[src/rtl/toy_bus_arb_node_fetch_pld_type_toybusreq.sv]
// Two-input round-robin merge node for ToyBusReq on the fetch request network.
// The winner is pushed into a 2-entry FIFO whose head drives out0; in*_rdy never depends on out0_rdy.
module toy_bus_arb_node_fetch_pld_type_toybusreq #(
    parameter int ADDR_W  = 32,
    parameter int STRB_W  = 32,
    parameter int DATA_W  = 256,
    parameter int ID_W    = 4,
    parameter int SB_W    = 10,
    parameter int RR_INIT = 0
) (
    input  logic              clk,
    input  logic              rst,
    input  logic              in0_vld,
    output logic              in0_rdy,
    input  logic [ADDR_W-1:0] in0_addr,
    input  logic [STRB_W-1:0] in0_strb,
    input  logic [DATA_W-1:0] in0_data,
    input  logic              in0_opcode,
    input  logic [ID_W-1:0]   in0_src_id,
    input  logic [ID_W-1:0]   in0_tgt_id,
    input  logic [SB_W-1:0]   in0_sideband,
    input  logic              in1_vld,
    output logic              in1_rdy,
    input  logic [ADDR_W-1:0] in1_addr,
    input  logic [STRB_W-1:0] in1_strb,
    input  logic [DATA_W-1:0] in1_data,
    input  logic              in1_opcode,
    input  logic [ID_W-1:0]   in1_src_id,
    input  logic [ID_W-1:0]   in1_tgt_id,
    input  logic [SB_W-1:0]   in1_sideband,
    output logic              out0_vld,
    input  logic              out0_rdy,
    output logic [ADDR_W-1:0] out0_addr,
    output logic [STRB_W-1:0] out0_strb,
    output logic [DATA_W-1:0] out0_data,
    output logic              out0_opcode,
    output logic [ID_W-1:0]   out0_src_id,
    output logic [ID_W-1:0]   out0_tgt_id,
    output logic [SB_W-1:0]   out0_sideband
);

    localparam int PLD_W = ADDR_W + STRB_W + DATA_W + 1 + 2 * ID_W + SB_W;

    logic [PLD_W-1:0] ent0_q, ent0_d, ent1_q, ent1_d;
    logic [1:0]       count_q, count_d;
    logic             wptr_q, wptr_d;
    logic             rptr_q, rptr_d;
    logic             prio_q, prio_d;

    logic             space_s, gnt_vld_s, gnt_idx_s, push_s, pop_s;
    logic [PLD_W-1:0] pld0_s, pld1_s, pld_in_s, head_s;

    assign pld0_s = {in0_addr, in0_strb, in0_data, in0_opcode, in0_src_id, in0_tgt_id, in0_sideband};
    assign pld1_s = {in1_addr, in1_strb, in1_data, in1_opcode, in1_src_id, in1_tgt_id, in1_sideband};

    assign head_s   = rptr_q ? ent1_q : ent0_q;
    assign out0_vld = (count_q != 2'd0);
    assign {out0_addr, out0_strb, out0_data, out0_opcode,
            out0_src_id, out0_tgt_id, out0_sideband} = head_s;

    // Arbitration, handshakes and next-state for FIFO and priority.
    always_comb begin
        ent0_d    = ent0_q;
        ent1_d    = ent1_q;
        count_d   = count_q;
        wptr_d    = wptr_q;
        rptr_d    = rptr_q;
        prio_d    = prio_q;
        gnt_vld_s = 1'b0;
        gnt_idx_s = 1'b0;

        // Space comes from the registered count only, so a pop cannot open room this cycle.
        space_s = (count_q < 2'd2);

        case ({in1_vld, in0_vld})
            2'b01: begin
                gnt_vld_s = 1'b1;
                gnt_idx_s = 1'b0;
            end
            2'b10: begin
                gnt_vld_s = 1'b1;
                gnt_idx_s = 1'b1;
            end
            2'b11: begin
                gnt_vld_s = 1'b1;
                gnt_idx_s = prio_q;
            end
            default: begin
                gnt_vld_s = 1'b0;
                gnt_idx_s = 1'b0;
            end
        endcase

        in0_rdy  = space_s && gnt_vld_s && !gnt_idx_s && in0_vld;
        in1_rdy  = space_s && gnt_vld_s &&  gnt_idx_s && in1_vld;
        push_s   = in0_rdy || in1_rdy;
        pop_s    = (count_q != 2'd0) && out0_rdy;
        pld_in_s = gnt_idx_s ? pld1_s : pld0_s;

        if (push_s) begin
            if (wptr_q) begin
                ent1_d = pld_in_s;
            end else begin
                ent0_d = pld_in_s;
            end
            wptr_d = ~wptr_q;
            prio_d = ~gnt_idx_s;
        end else begin
            wptr_d = wptr_q;
            prio_d = prio_q;
        end

        if (pop_s) begin
            rptr_d = ~rptr_q;
        end else begin
            rptr_d = rptr_q;
        end

        case ({push_s, pop_s})
            2'b10:   count_d = count_q + 2'd1;
            2'b01:   count_d = count_q - 2'd1;
            default: count_d = count_q;
        endcase
    end

    // State registers; reset discards both entries and restores the initial priority.
    always_ff @(posedge clk or posedge rst) begin
        if (rst) begin
            ent0_q  <= '0;
            ent1_q  <= '0;
            count_q <= 2'd0;
            wptr_q  <= 1'b0;
            rptr_q  <= 1'b0;
            prio_q  <= 1'(RR_INIT);
        end else begin
            ent0_q  <= ent0_d;
            ent1_q  <= ent1_d;
            count_q <= count_d;
            wptr_q  <= wptr_d;
            rptr_q  <= rptr_d;
            prio_q  <= prio_d;
        end
    end

endmodule

[config.mk]
export PLATFORM = asap7
export DESIGN_NAME = toy_bus_arb_node_fetch_pld_type_toybusreq
export DESIGN_NICKNAME = d
export VERILOG_FILES = /design/src/rtl/toy_bus_arb_node_fetch_pld_type_toybusreq.sv
export SDC_FILE = /design/constraint.sdc
export NUM_CORES = 2
export LEC_CHECK = 0
export BUFFER_PORTS_ARGS = -buffer_cell BUFx3_ASAP7_75t_R
export CAP_MARGIN = 20
export CORE_AREA = 1 1 45.4 45.6
export CORNER = TC
export CTS_BUF_LIST = BUFx16f_ASAP7_75t_R
export DETAILED_ROUTE_END_ITERATION = 8
export DIE_AREA = 0 0 46.4 46.6
export MAX_ROUTING_LAYER = M5
export RECOVER_POWER = 100
export SYNTH_ARGS = -nofsm -noshare
export SYNTH_HDL_FRONTEND = slang
export SYNTH_SLANG_ARGS = --single-unit
[constraint.sdc]
# times in ps, capacitances in fF
create_clock -name clk -period 2100 [get_ports clk]
set_clock_uncertainty 5 [all_clocks]
set_input_delay 420 -clock clk [delete_from_list [all_inputs] [get_ports clk]]
set_output_delay 420 -clock clk [all_outputs]
set_load 5 [all_outputs]
Word-level counts from Yosys, hierarchy flattened:

Cells that the tools add are included.

* register bits: 683

* $add $sub $neg: 2
* $lt $le $gt $ge: 1
* equality and inequality tests: 5
* multiplexer cells: 5
* bitwise logic cells: 3
* reductions and logical operators: 13

Operator list (number)
* 339-bit 2-to-1 mux: 2
* 2-bit equality test (second input constant): 3
* 1-bit logical AND: 6
* 2-bit by 1-bit equality test with 1-bit output (second input constant): 2
* 2-bit one-hot mux with 2 select lines: 1
* 2-bit AND reduction: 2
* 2-bit nonzero test: 2
* 1-bit NOT: 3
* 3-bit OR reduction: 1
* 2-bit by 1-bit adder with 2-bit output (second input constant): 1
* 2-bit < comparator (second input constant): 1
* 1-bit one-hot mux with 2 select lines: 1
* 2-bit by 1-bit subtractor with 2-bit output (second input constant): 1
* 1-bit zero test: 1
* 1-bit logical OR: 1
* 1-bit 2-to-1 mux: 1

Depth between registers and ports, before layout:

* word-level depth: 9
* mapped depth: 7

Least setup slack after synthesis:

No wires, ideal clock.

* kind: input -> output
* from: input port in1_vld
* to: output port in0_rdy
* arrival time: 565.0 ps
* required time: 1675.0 ps
* path slack: 1110.0 ps
* stages: 5
* path buffers: 3
* cells stage by stage: BUFx6f BUFx2 BUFx2 OAI21x1 AOI21x1

* cells in the longest elaborated chain, start to end: 6

RTL lines
* start, declared: RTL line 22 `input logic in1_vld,`
* 2-bit equality test / 2-bit by 1-bit equality test with 1-bit output (equally long branches): RTL line 75 `case ({in1_vld, in0_vld})`
* 3-bit OR reduction (no source line)
* 1-bit 2-to-1 mux: RTL line 75
* 1-bit logical AND: RTL line 94 `in0_rdy = space_s && gnt_vld_s && !gnt_idx_s && in0_vld;`
* 1-bit logical AND (*) (2 in series): RTL line 94
* end, declared: RTL line 14 `output logic in0_rdy,`

Mark *: on every way between the ends. The rest lies on a longest branch, timed or not.

Worst setup path after layout:

* from: input port in1_vld
* to: register ent1_q[151]

* cells in the longest elaborated chain, start to end: 8

RTL lines
* 2-bit equality test / 2-bit by 1-bit equality test with 1-bit output (equally long branches): RTL line 75
* 3-bit OR reduction (no source line)
* 1-bit 2-to-1 mux: RTL line 75
* 1-bit logical AND: RTL line 94, 95
* 1-bit logical AND, on equally long branches (2 in series): RTL line 94, 95
* 1-bit logical OR: RTL line 96 `push_s = in0_rdy || in1_rdy;`
* 2-bit AND reduction (no source line)
* end signal, assigned: RTL line 137 `ent1_q <= ent1_d;`
* end, declared: RTL line 44 `logic [PLD_W-1:0] ent0_q, ent0_d, ent1_q, ent1_d;`

Several ways; a longest one is shown, not always the timed one.
A chain may end at the register's enable or synchronous reset.

==> impl_metrics.env <==
export IMPL_status="complete, but fails checks"
export IMPL_violations="max-capacitance violations, max-slew violations"
export IMPL_power_density_mw_per_mm2=3603
export IMPL_grt_util_all_layers_pct=13.84
export IMPL_wirelength_m2_mm=7.177
export IMPL_yosys_top_cells_area="DFFASRHQNx1, AOI22x1, OA21x2, NAND2x1, OA211x2"
export IMPL_synthCells=4551
export IMPL_hpwl_mm=13.70
export IMPL_nets=6608
export IMPL_rsz0062_at_grt="no"
export IMPL_core_rowCount=164
export IMPL_ant_nets=0
export IMPL_synth_cell_type_count=20
export IMPL_yosys_warnings=1
export IMPL_routed_wl_m4_mm=2.478
export IMPL_routed_wl_mm=20.09
export IMPL_via_per_inst=7.970
export IMPL_die_width_um=46.40
export IMPL_crit_top_cell="BUFx2"
export IMPL_rr_worst_depth=7
export IMPL_grt_pass1_vias=44140
export IMPL_hold_depth=1
export IMPL_cts_reportedPaths_clkPinSlew_ps=15
export IMPL_drtIter0Drc=1239
export IMPL_drc=0
export IMPL_crit_path_max_fanout=76
export IMPL_die_area_mm2=0.002162
export IMPL_yosysMostFrequentCell="DFFASRHQNx1"
export IMPL_switching_share_pct=45.02
export IMPL_insertion_delay_ps=88
export IMPL_yosys_most_used_dff="DFFASRHQNx1"
export IMPL_synth_seq_cells=683
export IMPL_pin_count=1025
export IMPL_yosys_top_cells_count="DFFASRHQNx1, INVx1, NAND2x1, OA21x2, AOI22x1"
export IMPL_tightestPinTransition_ps=727.6
export IMPL_grt_first_pass_wirelength_mm=28.57
export IMPL_power_leakage_nw=532.5
export IMPL_cts_made_buffers=43
export IMPL_seq_area_frac_synth_pct=41.33
export IMPL_arrival_ps=1519
export IMPL_firstDrtPassIters=5
export IMPL_avgRoutedWirePerCell_um=3.155
export IMPL_cts_tree="done"
export IMPL_pwr_share_comb_pct=56.8
export IMPL_synth_async_reset_ratio_pct=100.0
export IMPL_irDropWorstVdd_mv=1.227
export IMPL_maxCapViolCount=6
export IMPL_final_setup_tns_ps=0
export IMPL_path_cells="BUFx2, BUFx2, NOR2x2, OR3x1, BUFx2, BUFx2, BUFx2, AOI22x1"
export IMPL_fin_crit_ps=1457
export IMPL_place_congestion=0.6577
export IMPL_intPower_mw=1.461
export IMPL_fmax_mhz=686.2
export IMPL_crit_slowest_cell="BUFx2"
export IMPL_max_stage_delay_ps=247
export IMPL_fp_coreArea_mm2=0.001963
export IMPL_cp_end_kind="register"
export IMPL_cts_buffer_depth=3
export IMPL_dieHeight_um=46.60
export IMPL_pwr_share_seq_pct=32.0
export IMPL_drive_gt1_share_pct=36.85
export IMPL_reg2reg_from="wptr_q"
export IMPL_setup_viol=0
export IMPL_io_buffers=1024
export IMPL_num_vias=50740
export IMPL_power_net_switching_mw=1.197
export IMPL_syn_cell_area_um2=626.4
export IMPL_fin_crit_sh_pct=69.39
export IMPL_antennaDiodeCount=0
export IMPL_crit_path_start_kind="primary input"
export IMPL_cts_hold_buffers=0
export IMPL_synthDominantCellAreaShare_pct=41.33
export IMPL_crit_type="primary input to register"
export IMPL_cts_setup_buffers=0
export IMPL_cts_max_level=2
export IMPL_max_slew_margin_pct=-127.4
export IMPL_grt_max_degree=126
export IMPL_min_from="ent1_q[33]"
export IMPL_worstPathRequired_ps=2162
export IMPL_pwr_share_clk_pct=11.2
export IMPL_slew_violations=1084
export IMPL_synth_largest_area_cell="DFFASRHQNx1"
export IMPL_grt_overflow_total=0
export IMPL_cts_sinks=683
export IMPL_post_cts_resized=0
export IMPL_start_util_pct=31.91
export IMPL_final_hold_viol_count=0
export IMPL_final_util_pct=37.59
export IMPL_min_path_type="register to register"
export IMPL_area_delta_synth_final_pct=17.79
export IMPL_critPathLaunch="in1_vld"
export IMPL_avgSynthCellArea_um2=0.1376
export IMPL_root_buffer="BUFx16f"
export IMPL_wl_m3_mm=9.423
final cells by class:
class                      count  area (µm²)
tap                          411       11.98
inverter                     681       29.83
timing repair buffer        1100       91.59
multi-input combinational   2733       298.9
tie                          683       29.87
sequential                   683       258.9
fill                        9714        1225
clock buffer                  43       13.79
clock inverter                33       3.018
power by group through the flow:
stage	sequential [mW]	clock [mW]	combinational (mW)
2_1_floorplan	0.846	0	1.22
3_3_place_gp	0.858	0	1.54
3_5_place_dp	0.859	0	1.55
4_1_cts	0.850	0.302	1.55
5_1_grt	0.862	0.313	1.57
6_report	0.851	0.298	1.51
flip-flops by register name (all words and copies together) (netlist names):
signal / flops
wptr_q: 1
ent1_q: 339
count_q: 2
rptr_q: 1
ent0_q: 339
prio_q: 1
cells in the final DEF, fill, tap and decap left out:
master         n
AO21x1       340
NOR2x2         1
AO22x1         1
OAI21x1        2
BUFx16f       43
INVx2         14
NAND2x1      681
INVx1        687
AOI22x1      678
INVx4          2
CKINVDCx11     2
TIEHIx1      683
INVx3          6
OR3x1          3
BUFx6f         8
OA211x2      340
AND2x2         2
BUFx2        374
AOI21x1        2
DFFASRHQNx1  683
XNOR2x2        3
OA21x2       679
CKINVDCx8      1
BUFx24         1
BUFx3        717
AND3x1         1
INVx8          2
per-stage QoR:
stage          area, µm²  hold slack, ps  std cells  worst slack [ps]  power [mW]
6_report           737.9           50.95       6367             642.7       2.659
4_1_cts            744.0           51.50       6362             966.0       2.700
3_5_place_dp       727.1           51.86       6286             972.1       2.405
5_1_grt            737.9           52.35       6367             607.4       2.749
2_1_floorplan      656.3           50.17       5233             724.7       2.065
3_3_place_gp       727.1           51.40       6286             976.0       2.398
kinds of logic after synthesis:
kind of cell | after synthesis | share of synthesized area, %
buffers and inverters | 1134 | 10.95
AO/OA/AOI/OAI | 2042 | 38.02
AND/OR/NAND/NOR | 688 | 9.617
flip-flops | 683 | 41.33
other | 1 | 0.006983
XOR/XNOR | 3 | 0.07681
worst max-delay path, delay by kind of cell:
| kind | cells | cell delay (ps) |
|---|---|---|
| buf+inv | 5 | 835 |
| simple gates | 2 | 56 |
| compound gates | 1 | 33 |
path summary, 6_finish.rpt:
path	slack, ps	end
max	643	ent1_q[151]
min	51	ent1_q[33]
max reg2reg	1089	ent0_q[161]
min reg2reg	51	ent1_q[33]
max in group asynchronous	827	ent0_q[222]
min in group asynchronous	509	ent0_q[18]
layer usage:
| layer | vias up | GRT usage [%] | share of wire, % |
|---|---|---|---|
| M3 | 3707 | 20.79 | 47 |
| M1 | 17680 | - | - |
| M4 | 705 | 3.631 | 12 |
| M6 | 0 | - | 0 |
| M5 | 0 | 3.022 | 5.0 |
| M2 | 28660 | 24.74 | 36 |
| M7 | - | - | 0 |
Note: power is estimated with default switching activity, not from simulation.
